File: config.mk
export PLATFORM = asap7
export DESIGN_NAME = if_fetch_queue
export DESIGN_NICKNAME = d
export VERILOG_FILES = /design/src/rtl/if_fetch_queue.sv
export SDC_FILE = /design/constraint.sdc
export NUM_CORES = 1
export LEC_CHECK = 0
export ABC_AREA = 1
export ABC_CLOCK_PERIOD_IN_PS = 430
export BUFFER_PORTS_ARGS = -buffer_cell BUFx3_ASAP7_75t_R
export CAP_MARGIN = 20
export CORE_ASPECT_RATIO = 1.2
export CORE_MARGIN = 1.2
export CORE_UTILIZATION = 60
export CORNER = TC
export DETAILED_ROUTE_END_ITERATION = 10
export GPL_ROUTABILITY_DRIVEN = 0
export GPL_TIMING_DRIVEN = 1
export PLACE_DENSITY = 0.91
export RECOVER_POWER = 50
export SYNTH_ARGS = -nofsm -noshare
export SYNTH_HDL_FRONTEND = slang
export SYNTH_SLANG_ARGS = --single-unit
File: constraint.sdc
# times in ps, capacitances in fF
create_clock -name clk -period 430 [get_ports clk]
set_clock_uncertainty 15 [all_clocks]
set_input_delay 43 -clock clk [delete_from_list [all_inputs] [get_ports clk]]
set_output_delay 43 -clock clk [all_outputs]
set_load 5 [all_outputs]
File: src/rtl/if_fetch_queue.sv
// IF->ID fetch queue: DEPTH-entry show-ahead FIFO of {pc, instruction}; write-to-head latency 1 cycle.
// Backpressure: full (registered) stalls IF; pushes while full are dropped and flag sticky overflow.
module if_fetch_queue #(
  parameter int ADDRESS_LEN = 32,
  parameter int DEPTH       = 4,
  parameter int CNT_W       = $clog2(DEPTH+1)
) (
  input  logic                   clk,
  input  logic                   rst,
  input  logic                   flush,
  input  logic                   push,
  input  logic [ADDRESS_LEN-1:0] pc_in,
  input  logic [ADDRESS_LEN-1:0] instruction_in,
  input  logic                   pop,
  output logic                   full,
  output logic                   valid_out,
  output logic [ADDRESS_LEN-1:0] pc_out,
  output logic [ADDRESS_LEN-1:0] instruction_out,
  output logic [CNT_W-1:0]       count,
  output logic                   overflow
);

  localparam int PTR_W = $clog2(DEPTH);

  logic [ADDRESS_LEN-1:0] r_pc_mem  [DEPTH];
  logic [ADDRESS_LEN-1:0] r_ins_mem [DEPTH];
  logic [PTR_W-1:0]       r_wr_ptr;
  logic [PTR_W-1:0]       r_rd_ptr;
  logic [CNT_W-1:0]       r_count;
  logic                   r_overflow;

  logic w_full;
  logic w_empty;
  logic w_push_ok;
  logic w_pop_ok;

  assign w_full    = (r_count == CNT_W'(DEPTH));
  assign w_empty   = (r_count == '0);
  assign w_push_ok = push && !w_full;
  assign w_pop_ok  = pop && !w_empty;

  always_ff @(posedge clk) begin
    if (rst) begin
      r_wr_ptr   <= '0;
      r_rd_ptr   <= '0;
      r_count    <= '0;
      r_overflow <= 1'b0;
    end else if (flush) begin
      r_wr_ptr <= '0;
      r_rd_ptr <= '0;
      r_count  <= '0;
    end else begin
      if (w_push_ok) r_wr_ptr <= r_wr_ptr + PTR_W'(1);
      if (w_pop_ok)  r_rd_ptr <= r_rd_ptr + PTR_W'(1);
      case ({w_push_ok, w_pop_ok})
        2'b10:   r_count <= r_count + CNT_W'(1);
        2'b01:   r_count <= r_count - CNT_W'(1);
        default: r_count <= r_count;
      endcase
      if (push && w_full) r_overflow <= 1'b1;
    end
  end

  // Storage has no reset; empty-gating on the outputs hides stale contents.
  always_ff @(posedge clk) begin
    if (!rst && !flush && w_push_ok) begin
      r_pc_mem[r_wr_ptr]  <= pc_in;
      r_ins_mem[r_wr_ptr] <= instruction_in;
    end
  end

  assign full            = w_full;
  assign valid_out       = !w_empty;
  assign count           = r_count;
  assign overflow        = r_overflow;
  assign pc_out          = w_empty ? '0 : r_pc_mem[r_rd_ptr];
  assign instruction_out = w_empty ? '0 : r_ins_mem[r_rd_ptr];

endmodule

File: asap7_excerpts/config.mk
# Excerpt of asap7/config.mk
# A value set with ?= is a default, which the design's own settings replace.
export DONT_USE_CELLS          = *x1p*_ASAP7* *xp*_ASAP7*
export DONT_USE_CELLS          += SDF* ICG*
export MIN_ROUTING_LAYER       ?= M2
export MIN_CLK_ROUTING_LAYER   ?= M4
export MAX_ROUTING_LAYER       ?= M7
File: asap7_excerpts/tech.lef
# Excerpt of asap7/lef/asap7_tech_1x_201209.lef
LAYER M1
  TYPE ROUTING ;
  DIRECTION VERTICAL ;
  PITCH 0.036 ;
  WIDTH 0.018 ;
END M1
LAYER M2
  TYPE ROUTING ;
  DIRECTION HORIZONTAL ;
  WIDTH 0.018 ;
  PITCH 0.045 0.036 ;
END M2
LAYER M3
  TYPE ROUTING ;
  DIRECTION VERTICAL ;
  PITCH 0.036 ;
  WIDTH 0.018 ;
END M3
LAYER M4
  TYPE ROUTING ;
  DIRECTION HORIZONTAL ;
  PITCH 0.048 ;
  WIDTH 0.024 ;
END M4
LAYER M5
  TYPE ROUTING ;
  DIRECTION VERTICAL ;
  PITCH 0.048 ;
  WIDTH 0.024 ;
END M5
LAYER M6
  TYPE ROUTING ;
  DIRECTION HORIZONTAL ;
  PITCH 0.064 ;
  WIDTH 0.032 ;
END M6
LAYER M7
  TYPE ROUTING ;
  DIRECTION VERTICAL ;
  PITCH 0.064 ;
  WIDTH 0.032 ;
  TYPE ROUTING ;
  DIRECTION VERTICAL ;
END M7
# Excerpt of asap7/lef/asap7sc7p5t_28_R_1x_220121a.lef
SITE asap7sc7p5t
  CLASS CORE ;
  SIZE 0.054 BY 0.270 ;
END asap7sc7p5t
File: asap7_excerpts/setRC.tcl
# Excerpt of asap7/setRC.tcl
# kohm/um and fF/um, for estimates until the routed wires are extracted.
set_layer_rc -layer M2 -resistance 4.62311E-02 -capacitance 1.84542E-01
set_layer_rc -layer M3 -resistance 3.63251E-02 -capacitance 1.53955E-01
set_layer_rc -layer M4 -resistance 2.03083E-02 -capacitance 1.89434E-01
set_layer_rc -layer M5 -resistance 1.93005E-02 -capacitance 1.71593E-01
set_layer_rc -layer M6 -resistance 1.18619E-02 -capacitance 1.76146E-01
set_layer_rc -layer M7 -resistance 1.25311E-02 -capacitance 1.47030E-01
set_wire_rc -signal -resistance 3.23151E-02 -capacitance 1.73323E-01
set_wire_rc -clock -resistance 5.13971E-02 -capacitance 1.44549E-01
File: asap7_excerpts/cells.lib
/* An excerpt, not the whole library; the values are those that the flow read. It holds, for a
   selection of cell families, the type with the most total area after synthesis of run 1. It also
   covers part of the worst setup path after layout of run 1. Delay tables are given for some arcs
   of that path. Where several tables fit an arc's edges, the slowest sets its delay; tables that
   set no delay on this path are left out. All files have the units and conditions of the first.
   Everything else is left out. */
/* asap7/lib/NLDM/asap7sc7p5t_AO_RVT_TT_nldm_211120.lib.gz */
library (asap7sc7p5t_AO_RVT_TT_nldm_211120) {
  delay_model : table_lookup;
  capacitive_load_unit (1,ff);
  leakage_power_unit : "1pW";
  time_unit : "1ps";
  voltage_unit : "1V";
  nom_temperature : 25;
  nom_voltage : 0.7;
  operating_conditions (PVT_0P7V_25C) {
    process : 1;
    temperature : 25;
    voltage : 0.7;
  }
  cell (AO21x1_ASAP7_75t_R) {
    area : 0.08748;
    leakage_power () {
      value : 121.333;
    }
    pin (Y) {
      direction : output;
      function : "(A1 * A2) + (B)";
      max_capacitance : 46.08;
    }
    pin (A1) {
      direction : input;
      capacitance : 0.556025;
    }
    pin (A2) {
      direction : input;
      capacitance : 0.57002;
    }
    pin (B) {
      direction : input;
      capacitance : 0.570737;
    }
  }
}
/* asap7/lib/NLDM/asap7sc7p5t_INVBUF_RVT_TT_nldm_220122.lib.gz */
library (asap7sc7p5t_INVBUF_RVT_TT_nldm_211120) {
  cell (BUFx12f_ASAP7_75t_R) {
    area : 0.26244;
    leakage_power () {
      value : 818.545;
    }
    pin (Y) {
      direction : output;
      function : "A";
      max_capacitance : 368.64;
    }
    pin (A) {
      direction : input;
      capacitance : 2.34288;
    }
  }
}
/* asap7/lib/NLDM/asap7sc7p5t_OA_RVT_TT_nldm_211120.lib.gz */
library (asap7sc7p5t_OA_RVT_TT_nldm_211120) {
  lu_table_template (delay_template_7x7_x1) {
    variable_1 : input_net_transition;
    variable_2 : total_output_net_capacitance;
  }
  cell (OAI21x1_ASAP7_75t_R) {
    area : 0.11664;
    leakage_power () {
      value : 140.085;
    }
    pin (Y) {
      direction : output;
      function : "(!A1 * !A2) + (!B)";
      max_capacitance : 46.08;
      timing () {
        related_pin : "B";
        timing_sense : negative_unate;
        timing_type : combinational;
        when : "(!A1 * A2)";
        cell_rise (delay_template_7x7_x1) {
          index_1 ("5, 10, 20, 40, 80, 160, 320");
          index_2 ("0.72, 1.44, 2.88, 5.76, 11.52, 23.04, 46.08");
          values ( \
            "5.88369, 7.38164, 10.3578, 16.1743, 27.6714, 50.6539, 96.2304", \
            "7.60253, 9.22537, 12.1412, 17.976, 29.5605, 52.441, 97.9558", \
            "10.0604, 12.2765, 15.8883, 21.7398, 33.3176, 56.1454, 101.611", \
            "13.3827, 16.5399, 21.5145, 29.0774, 40.9278, 63.4128, 109.339", \
            "17.9001, 22.2885, 29.1687, 39.7426, 55.1024, 79.0053, 123.973", \
            "23.9921, 30.0369, 39.4875, 54.3169, 75.889, 107.361, 154.853", \
            "32.6278, 40.5544, 53.4187, 73.6242, 103.975, 147.918, 211.22" \
          );
        }
      }
    }
    pin (A1) {
      direction : input;
      capacitance : 1.1124;
    }
    pin (A2) {
      direction : input;
      capacitance : 0.952497;
    }
    pin (B) {
      direction : input;
      capacitance : 1.25069;
    }
  }
}
/* asap7/lib/NLDM/asap7sc7p5t_SEQ_RVT_TT_nldm_220123.lib */
library (asap7sc7p5t_SEQ_RVT_TT_nldm_220123) {
  lu_table_template (delay_template_7x7) {
    variable_1 : input_net_transition;
    variable_2 : total_output_net_capacitance;
  }
  cell (DFFHQNx1_ASAP7_75t_R) {
    area : 0.2916;
    leakage_power () {
      value : 229.737;
    }
    pin (QN) {
      direction : output;
      function : "IQN";
      max_capacitance : 46.08;
      timing () {
        related_pin : "CLK";
        timing_sense : non_unate;
        timing_type : rising_edge;
        cell_fall (delay_template_7x7) {
          index_1 ("5, 10, 20, 40, 80, 160, 320");
          index_2 ("0.72, 1.44, 2.88, 5.76, 11.52, 23.04, 46.08");
          values ( \
            "45.3965, 50.6291, 58.9449, 71.3712, 92.0028, 130.155, 205.035", \
            "47.1353, 52.3665, 60.6831, 73.1098, 93.7363, 131.906, 206.78", \
            "50.4067, 55.6394, 63.9543, 76.3841, 97.0178, 135.181, 210.049", \
            "56.0443, 61.2689, 69.5821, 82.014, 102.663, 140.816, 215.688", \
            "63.7522, 69.0054, 77.3232, 89.7627, 110.403, 148.556, 223.446", \
            "74.2208, 79.4393, 87.7537, 100.194, 120.85, 159.017, 233.905", \
            "88.24, 93.4425, 101.744, 114.199, 134.848, 173.039, 247.907" \
          );
        }
      }
    }
    pin (CLK) {
      direction : input;
      capacitance : 0.474736;
    }
    pin (D) {
      direction : input;
      capacitance : 0.558822;
    }
    ff (IQN,IQNN) {
      clocked_on : "CLK";
      next_state : "!D";
    }
  }
}
/* asap7/lib/NLDM/asap7sc7p5t_SIMPLE_RVT_TT_nldm_211120.lib.gz */
library (asap7sc7p5t_SIMPLE_RVT_TT_nldm_211120) {
  cell (NAND2x1_ASAP7_75t_R) {
    area : 0.08748;
    leakage_power () {
      value : 91.2355;
    }
    pin (Y) {
      direction : output;
      function : "(!A) + (!B)";
      max_capacitance : 46.08;
    }
    pin (A) {
      direction : input;
      capacitance : 0.990183;
    }
    pin (B) {
      direction : input;
      capacitance : 0.990331;
    }
  }
}
### Use of the excerpt's cells after synthesis of run 1

Instances and area:

| cell type | count | total area (um^2) |
|---|---|---|
| DFFHQNx1 | 266 | 77.566 |
| OAI21x1 | 263 | 30.676 |
| NAND2x1 | 262 | 22.920 |
| AO21x1 | 256 | 22.395 |
| BUFx12f | 16 | 4.199 |
| other types (18) | 199 | 20.135 |
| total | 1262 | 177.891 |

### Worst setup path after layout of run 1, arc by arc

Loads are pin plus wire capacitance. Wire resistance can move a delay away from a plain table lookup.

| launch | value |
|---|---|
| kind | register to register |
| clock arrival at the launching flip-flop | 101.1 ps |

Arc by arc:

| cell type | timing arc | edges | wire delay to the input (ps) | slew at the input (ps) | load capacitance (fF) | arc delay (ps) |
|---|---|---|---|---|---|---|
| DFFHQNx1 | CLK to QN | rise to fall | 0.0 | 16.6 | 4.13 | 68.1 |
| AND2x2 | B to Y | fall to fall | 0.3 | 44.7 | 1.16 | 31.2 |
| AOI21x1 | A2 to Y | fall to rise | 0.1 | 10.0 | 5.78 | 31.0 |
| NAND2x2 | B to Y | rise to fall | 0.9 | 57.8 | 5.40 | 25.2 |
| NOR2x2 | B to Y | fall to rise | 0.5 | 31.6 | 1.37 | 14.2 |
| BUFx3 | A to Y | rise to rise | 0.1 | 16.4 | 83.51 | 108.0 |
| NAND2x1 | B to Y | rise to fall | 52.8 | 315.7 | 0.69 | 21.1 |
| BUFx2 | A to Y | fall to fall | 0.1 | 43.5 | 1.50 | 31.1 |
| OAI21x1 | B to Y | fall to rise | 0.1 | 11.0 | 0.74 | 7.9 |

| end of the path | value |
|---|---|
| arrival time | 493.9 ps |
| required time | 492.7 ps |
| slack | -1.2 ps |

==> results of run 1 <==
-- worst max-delay path by stage --
stage                          from                  to  slack [ps]
final                      count[0]     r_pc_mem[1][28]          -1
after global routing      flip-flop          pc_out[21]         0.4
after CTS                 flip-flop          pc_out[30]           2
after detailed placement   count[2]     r_pc_mem[3][26]          90
after global placement     count[2]     r_pc_mem[3][23]          98
after floorplan            count[1]  instruction_out[0]         149
-- worst max-delay path: stages (launching register included) --
cell	delay, ps
DFFHQNx1	68
AND2x2	31
AOI21x1	31
NAND2x2	25
NOR2x2	14
BUFx3	108
NAND2x1	21
BUFx2	31
OAI21x1	8
-- placed cells by master, fill, tap and decap left out, types with 2 or more instances in the layout --
master	synthesis	final
NAND2x1	262	261
OR3x1	2	2
BUFx2	51	301
AOI21x1	67	67
INVx1	13	11
OA21x2	2	2
INVx3	0	2
OAI21x1	263	263
BUFx3	11	139
NAND2x2	5	6
AND3x1	3	3
BUFx6f	22	5
DFFHQNx1	266	264
BUFx4	0	3
AND2x2	3	3
BUFx4f	4	7
NOR2x1	7	9
BUFx8	0	28
AO21x1	256	256
NOR2x2	4	2
-- synth_stat cells --
| cell type | instances | area [sq um] |
|---|---|---|
| DFFHQNx1 | 266 | 77.6 |
| OAI21x1 | 263 | 30.7 |
| NAND2x1 | 262 | 22.9 |
| AO21x1 | 256 | 22.4 |
| AOI21x1 | 67 | 7.81 |
| BUFx2 | 51 | 3.72 |
| BUFx6f | 22 | 3.21 |
| BUFx12f | 16 | 4.20 |
| INVx1 | 13 | 0.569 |
| BUFx3 | 11 | 0.962 |
| NOR2x1 | 7 | 0.612 |
| NAND2x2 | 5 | 0.729 |
| BUFx4f | 4 | 0.467 |
| NOR2x2 | 4 | 0.583 |
| AND2x2 | 3 | 0.262 |
| AND3x1 | 3 | 0.262 |
| OA21x2 | 2 | 0.204 |
| OR3x1 | 2 | 0.175 |
| AND4x1 | 1 | 0.102 |
| AO32x1 | 1 | 0.117 |
| INVx5 | 1 | 0.102 |
| OR2x2 | 1 | 0.0875 |
| XOR2x2 | 1 | 0.160 |
-- layout make-up --
class | count | area [sq um] | area share
clock buffers | 51 | 6.84 | 0.0324
well taps | 138 | 4.02 | 0.0190
inverters | 14 | 0.729 | 0.00345
multi-input cells | 878 | 87.0 | 0.412
clock inverters | 1 | 0.117 | 0.000552
repair buffers | 435 | 34.9 | 0.165
flip-flops and latches | 266 | 77.6 | 0.367
-- logic make-up (layout without fill, tap and decap cells) --
kind of cell	count (synthesis)	count (layout)	synth area share
buf+inv	118	501	0.0743
compound gates	589	589	0.344
flops	266	266	0.436
simple gates	288	288	0.145
xor+xnor	1	1	0.000902
-- routing by layer --
layer / vias up / track usage / wire (um)
M5: 0 / 0.0250 / 114
M1: 5010 / - / -
M2: 6908 / 0.233 / 1150
M7: - / 0 / 0
M6: 0 / 0 / 0
M4: 133 / 0.0231 / 339
M3: 698 / 0.263 / 2000
-- flip-flops by register name, indices dropped and copies added (netlist names), named ones only --
signal / cells
count: 3
overflow: 1
r_ins_mem: 128
r_pc_mem: 128
r_rd_ptr: 2
r_wr_ptr: 2
-- power by group through the flow --
stage	combinational [uW]	clock (uW)	sequential [uW]
5_1_grt	366	563	1040
3_5_place_dp	313	0	1050
4_1_cts	346	538	1030
6_report	350	538	1030
2_1_floorplan	243	0	1040
3_3_place_gp	307	0	1050
-- stage by stage --
step	setup TNS, ps	worst slack [ps]	total power (uW)
global placement	0	97.8	1360
global route	0	0.445	1970
detailed placement	0	90.3	1360
floorplan	0	149	1280
CTS	0	1.99	1910
finish	-1.24	-1.24	1920
-- timing repair --
action / 4_1_cts / 5_1_grt
hold endpoints to repair: 266 / 1
setup endpoints to repair: 26 / 57
setup buffers: 0 / 0
gates resized for setup: 3 / 11
hold buffers: 271 / 1
==> impl_metrics.csv, run 1 <==
group,metric,value,unit
floorplan,dieHeight,21.3,um
pwr,clockPowerShare,0.280,
routing,antenna_left,0,
grt,grt_overflow,0,
routing,drc_errors,0,
finish,fin_area,211,sq um
place,dpl.hpwl,2070,um
logic_synthesis,synthesis.nets,1331,
logic_synthesis,syn_area,178,sq um
logic_synthesis,yosysWarnings,1,
sta,tightest_slew,317,ps
worst_setup_path,cp.arrival,494,ps
cts,cts_buffers,30,
cts,cts.clk_slew.worst_paths,17,ps
run_status,status,"finished with violations",
place,port_buffers,138,
sta,post-route-min-period,431,ps
sta,fmax,2320,MHz
finish,syn_to_final_growth,18.8,%
worst_setup_path,cp_data_required_time,493,ps
sta,relSlewSlack,0.00912,
worst_setup_path,end_kind,"flip-flop",
pwr,intPower,1400,uW
pwr,ir_drop,0.00478,V
finish,drive_gt1_frac,0.308,
worst_setup_path,r2r-start,"count[0]",
logic_synthesis,synth.avg_cell_area,0.141,sq um
cts,clock_path_buffers,3,
cts,worstSkewPairLatency,101,ps
routing,drt_iter0_markers,280,
worst_setup_path,path_max_fanout,72,
sta,holdWs,3.87,ps
finish,final_util,0.724,
finish,fillers,1250,
finish,num_antenna_cells,0,
grt,first_global_vias,12600,
cts,htreeDepth,1,
cts,clock_sinks,266,
pwr,seq_power_share,0.537,
pwr,cellLeakagePower,0.201,uW
place,place_area,185,sq um
worst_hold_path,worstHoldStart,"pop",
place,dpl.cell_count,1459,
routing,wl_per_cell,2.03,um
sta,hold_viol_final,0,
finish,stdcell_count,1783,
grt,grt_max_degree,129,
run_status,violations,"setup timing",
floorplan,core,292,sq um
finish,num-nets-final,1694,
floorplan,initial_core_util,0.610,
worst_setup_path,reg2reg_depth,8,
worst_setup_path,worstReg2RegEnd,"r_pc_mem[1][28]",
logic_synthesis,synthCells,1262,
pwr,combPwrFrac,0.182,
worst_hold_path,hold_class,"primary input to flip-flop",
pwr,switchingPower,519,uW
floorplan,die_x,18.1,um
sta,rsz0062_at_grt,"no",
pwr,switching_share,0.271,
routing,dr.pass1.iters,6,
worst_setup_path,reg2reg_slack,-1,ps
sta,slew_violations,0,
sta,fin_ws,-1.24,ps
worst_setup_path,criticalPathCategory,"flip-flop to flip-flop",
cts,cts_root_buf,"BUFx4",
logic_synthesis,synth-seq-cells,266,
floorplan,rows,69,
sta,setup_violations,1,
floorplan,die_area,385,sq um
worst_setup_path,cp-start-kind,"flip-flop",
worst_hold_path,holdPathStages,6,
routing,routed_wl,3610,um
routing,via_count,12700,
grt,grt_pass1_wl,5920,um
pwr,pwr_density_cell,9070,nW/um^2
routing,viasPerCell,7.15,
cts,cts_tree,"built",
logic_synthesis,synth-seq-area-share,0.436,
sta,min_period_over_period,1.00,
floorplan,io_pins,139,
logic_synthesis,synth_cell_types,23,
job,cap_violations,0,
grt,grt_use_total,0.114,
No activity file was read; power rests on OpenSTA's default activity.
==> run 2: changes to the inputs <==
- ABC_AREA: 1 -> default
==> impl_metrics.csv, run 2 <==
group,metric,value,unit
pwr,switching_share,0.253,
logic_synthesis,ys.flop_type,"DFFHQNx1",
routing,dr.pass1.iters,6,
pwr,finalPower,1990,uW
floorplan,io_pins,139,
worst_hold_path,worstHoldStart,"pc_in[30]",
pwr,clockPowerShare,0.285,
pwr,pwr_density_cell,9210,nW/um^2
worst_setup_path,worstReg2RegEnd,"r_ins_mem[3][0]",
cts,worstSkewPairLatency,100,ps
logic_synthesis,yosys-top-cells-count,"OA21x2, DFFHQNx1, INVx1",
logic_synthesis,synth-seq-area-share,0.411,
worst_setup_path,r2r-start,"count[2]",
pwr,intPower,1490,uW
floorplan,rows,71,
grt,first_global_vias,13500,
finish,final_common_cell,"OA21x2",
worst_setup_path,cp.arrival,369,ps
job,cap_violations,0,
grt,grt_max_degree,133,
worst_setup_path,reg2reg_depth,5,
floorplan,die_x,18.6,um
sta,slew_violations,0,
worst_hold_path,holdPathStages,5,
place,dpl.hpwl,2320,um
sta,post-route-min-period,427,ps
sta,tns,0,ps
sta,relSlewSlack,0.241,
logic_synthesis,synth_cell_types,29,
worst_setup_path,cp-start-kind,"flip-flop",
worst_setup_path,path_max_fanout,68,
routing,viasPerCell,7.63,
cts,cts_root_buf,"BUFx4",
finish,final_cell_mix,"OA21x2, DFFHQNx1, INVx1",
cts,cts_tree,"built",
sta,min_period_over_period,0.994,
pwr,ir_drop,0.00459,V
worst_setup_path,reg2reg_slack,86,ps
pwr,combPwrFrac,0.216,
routing,routed_wl,4200,um
cts,clock_sinks,266,
grt,grt_use_total,0.119,
cts,htreeDepth,1,
finish,drive_gt1_frac,0.476,
logic_synthesis,synth_top_area_frac,0.411,
cts,cts_buffers,30,
logic_synthesis,synthMostInstantiatedCell,"OA21x2",
finish,syn_to_final_growth,14.7,%
sta,tightest_slew,243,ps
routing,antenna_left,0,
worst_hold_path,hold_class,"primary input to flip-flop",
logic_synthesis,synthCells,1555,
grt,grt_pass1_wl,6540,um
floorplan,core,310,sq um
sta,holdWs,4.30,ps
routing,via_count,14800,
routing,drc_errors,0,
logic_synthesis,synth-seq-cells,266,
worst_setup_path,cp_data_required_time,372,ps
worst_setup_path,end_kind,"output pin",
pwr,switchingPower,505,uW
finish,num_antenna_cells,0,
floorplan,die_area,406,sq um
sta,hold_viol_final,0,
finish,num-nets-final,1843,
logic_synthesis,syn_area,189,sq um
logic_synthesis,synth_top_area_cell,"DFFHQNx1",
place,port_buffers,138,
grt,grt_overflow,0,
finish,fillers,1408,
routing,drt_iter0_markers,409,
worst_setup_path,criticalPathCategory,"flip-flop to output pin",
logic_synthesis,synthesis.nets,1624,
floorplan,dieHeight,21.8,um
run_status,status,"finished clean",
sta,setup_violations,0,
cts,cts.clk_slew.worst_paths,17,ps
routing,wl_per_cell,2.17,um
floorplan,initial_core_util,0.610,
logic_synthesis,synth_area_leaders,"DFFHQNx1, OA21x2, OA211x2, OR4x1, NAND2x1",
cts,clock_path_buffers,3,
pwr,cellLeakagePower,0.206,uW
pwr,seq_power_share,0.498,
logic_synthesis,synth.avg_cell_area,0.121,sq um
logic_synthesis,ys_async_sr_fraction,0,
worst_hold_path,hold_path_end,"r_pc_mem[0][30]",
logic_synthesis,yosysWarnings,1,
sta,fmax,2340,MHz
## run 2: cell count changes in the layout (fill, tap and decap cells not counted), sizes merged, moves of 2 or more
cell | before | now
AND3 | 3 | 5
AO21 | 256 | 3
AO31 | 0 | 2
AOI21 | 67 | 2
BUF | 486 | 389
INV | 15 | 265
NAND2 | 267 | 133
NOR2 | 11 | 4
NOR3 | 0 | 2
OA21 | 2 | 322
OA211 | 0 | 130
OAI21 | 263 | 1
OR3 | 2 | 133
OR4 | 0 | 129
## run 2: worst max-delay path, stage by stage, from the launching register on
cell and delay [ps]:
DFFHQNx1 88, NAND3x1 31, BUFx6f 44, OA21x2 42
BUFx3 24
## run 2: how the worst max path moves through the flow
| stage | slack [ps] | endpoint | startpoint |
|---|---|---|---|
| after global placement | 96 | r_ins_mem[1][1] | r_wr_ptr[0] |
| after CTS | 7 | instruction_out[4] | flip-flop |
| final | 3 | instruction_out[10] | count[2] |
| after detailed placement | 93 | r_pc_mem[1][29] | r_wr_ptr[0] |
| after floorplan | 149 | instruction_out[22] | count[1] |
| after global routing | -6 | instruction_out[5] | count[1] |
## run 2: routing by layer
metal  track usage  wire [um]  vias up
M1               -          -     5705
M2           0.271       1420     7783
M3           0.255       2110     1155
M4          0.0236        536      138
M5          0.0258        129        0
M6               0          0        0
M7               0          0        -
## run 2: timing repair
| item | CTS | global route |
|---|---|---|
| gates resized for setup | 1 | 3 |
| setup endpoints to repair | 64 | 50 |
| hold endpoints to repair | 265 | 50 |
| hold buffers | 141 | 24 |
| setup buffers | 1 | 4 |
## run 2: power by group through the flow
stage	clock (uW)	sequential (uW)	combinational, uW
2_1_floorplan	0	1010	344
3_3_place_gp	0	1010	396
3_5_place_dp	0	1020	401
4_1_cts	568	993	425
5_1_grt	593	999	451
6_report	569	993	431
## run 2: cells by family (layout without fill, tap and decap cells)
logic type,after synthesis,after routing,share of synthesized area
flops,266,266,0.411
simple gates,412,412,0.203
compound gates,462,462,0.262
buf+inv,414,654,0.123
xor+xnor,1,1,0.000850
## run 2: final cells by class
class,instances,area [sq um],area share
clock buffers,53,7.44,0.0343
inverters,265,11.7,0.0539
multi-input cells,875,88.0,0.406
flip-flops and latches,266,77.6,0.358
well taps,142,4.14,0.0191
repair buffers,336,27.8,0.128
## run 2: metrics by stage
stage	utilization	setup WS [ps]	area, sq um	instances
after floorplan	-	149	189	1555
after global placement	0.635	96.1	197	1714
after global routing	0.700	-6.26	217	1937
after detailed placement	0.635	92.5	197	1714
after CTS	0.693	6.84	214	1909
final	0.700	2.77	217	1937
==> run 3: changes to the inputs <==
- ABC_AREA: default -> 1
- CORE_ASPECT_RATIO: 1.2 -> 2
==> impl_metrics.csv, run 3 (synthesized netlist as in run 1, its figures left out) <==
group,metric,value,unit
run_status,status,"finished with violations",
run_status,violations,"setup timing",
finish,fin_area,200,sq um
worst_setup_path,criticalPathCategory,"flip-flop to output pin",
worst_setup_path,cp-start-kind,"flip-flop",
grt,grt_overflow,0,
cts,cts_root_buf,"BUFx8",
routing,antenna_left,0,
place,place_area,186,sq um
finish,seq_area,77.6,sq um
grt,grt_use_total,0.106,
worst_setup_path,cp.arrival,390,ps
sta,fmax,2230,MHz
finish,num_antenna_cells,0,
sta,min_period_over_period,1.04,
cts,clock_path_buffers,3,
cts,clock_sinks,266,
place,post-place-ws,94.6,ps
finish,drive_gt1_frac,0.229,
worst_hold_path,hold_class,"primary input to flip-flop",
cts,cts_tree,"built",
cts,cts_buffers,14,
finish,fillers,1348,
job,cap_violations,0,
sta,slew_violations,0,
pwr,cellLeakagePower,0.185,uW
routing,drt_iter0_markers,200,
sta,rsz0062_at_grt,"no",
floorplan,dieHeight,26.8,um
floorplan,die_x,14.6,um
routing,viasPerCell,7.17,
worst_setup_path,cp_data_required_time,372,ps
finish,num-nets-final,1542,
cts,worstSkewPairLatency,83,ps
floorplan,io_pins,139,
grt,grt_max_degree,129,
floorplan,initial_core_util,0.612,
routing,routed_wl,3390,um
grt,first_global_vias,11600,
finish,multiInputGateArea,86.8,sq um
worst_setup_path,end_kind,"output pin",
sta,fin_ws,-17.6,ps
routing,via_count,11900,
floorplan,rows,89,
worst_setup_path,path_max_fanout,128,
place,port_buffers,138,
routing,wl_per_cell,2.05,um
pwr,finalPower,1850,uW
sta,post-route-min-period,448,ps
sta,hold_viol_final,0,
place,dpl.hpwl,2190,um
finish,syn_to_final_growth,12.7,%
pwr,ir_drop,0.00390,V
sta,setup_violations,15,
cts,htreeDepth,1,
pwr,pwr_density_cell,9240,nW/um^2
cts,cts.clk_slew.worst_paths,18,ps
grt,grt_pass1_wl,5510,um
sta,relSlewSlack,0.0885,
floorplan,die_area,390,sq um
routing,dr.pass1.iters,4,
floorplan,core,291,sq um
routing,drc_errors,0,
finish,final_cell_mix,"NAND2x1, DFFHQNx1, OAI21x1",
sta,tightest_slew,292,ps
[run 3: changes by cell type in the layout (fill, tap and decap cells not counted), moves of 28 or more]
cell	change
OA21x2	-320
OAI21x1	+262
AO21x1	+253
INVx1	-252
NAND2x1	+131
OA211x2	-130
OR3x1	-130
OR4x1	-129
AOI21x1	+65
BUFx2	-28
[run 3: timing repair]
item,in CTS,in global routing
endpoints found under the setup margin,0,1
gates resized for setup,0,1
setup buffers,0,0
hold buffers,138,0
endpoints found under the hold margin,266,0
[run 3: metrics by stage]
stage                util  instances  hold slack [ps]  TNS (ps)
floorplan               -       1262             32.4         0
CTS                 0.693       1659             1.95         0
global route        0.689       1659             3.71         0
finish              0.689       1659             5.27      -181
detailed placement  0.640       1497             36.1         0
global placement    0.640       1497             35.5         0
[run 3: layer usage]
| metal | routed length (um) | vias up | global-route usage |
|---|---|---|---|
| M1 | - | 4694 | - |
| M2 | 1090 | 6529 | 0.211 |
| M3 | 1930 | 597 | 0.255 |
| M4 | 282 | 75 | 0.0193 |
| M5 | 91 | 0 | 0.0239 |
| M6 | 0 | 0 | 0 |
| M7 | 0 | - | 0 |
[run 3: path summary, 6_finish.rpt]
check / start / end / slack, ps / depth (start not counted)
min reg2reg: r_ins_mem[3][24] / r_ins_mem[3][24] / 36 / 1
max: flip-flop / pc_out[16] / -18 / 5
max reg2reg: count[2] / r_pc_mem[2][19] / 26 / 7
min: pop / flip-flop / 5 / 5
[run 3: area by class of cell]
class | count | share of cell area
clock buffer | 22 | 0.0255
clock inverter | 2 | 0.000946
multi-input combinational | 878 | 0.433
inverter | 14 | 0.00356
timing repair buffer | 299 | 0.124
sequential | 266 | 0.387
tap | 178 | 0.0259
[run 3: worst max-delay path, cell delays in order, from the launching register on]
cell	delay, ps
DFFHQNx3	76
BUFx10	52
AO21x1	48
AO21x1	25
AOI21x1	15
BUFx3	32
[run 3: power breakdown]
part / internal, uW / switching, uW / total, uW / leakage (uW)
sequential: 932 / 93.2 / 1020 / 0.0600
combinational: 169 / 166 / 335 / 0.117
clock: 246 / 245 / 491 / 0.00794
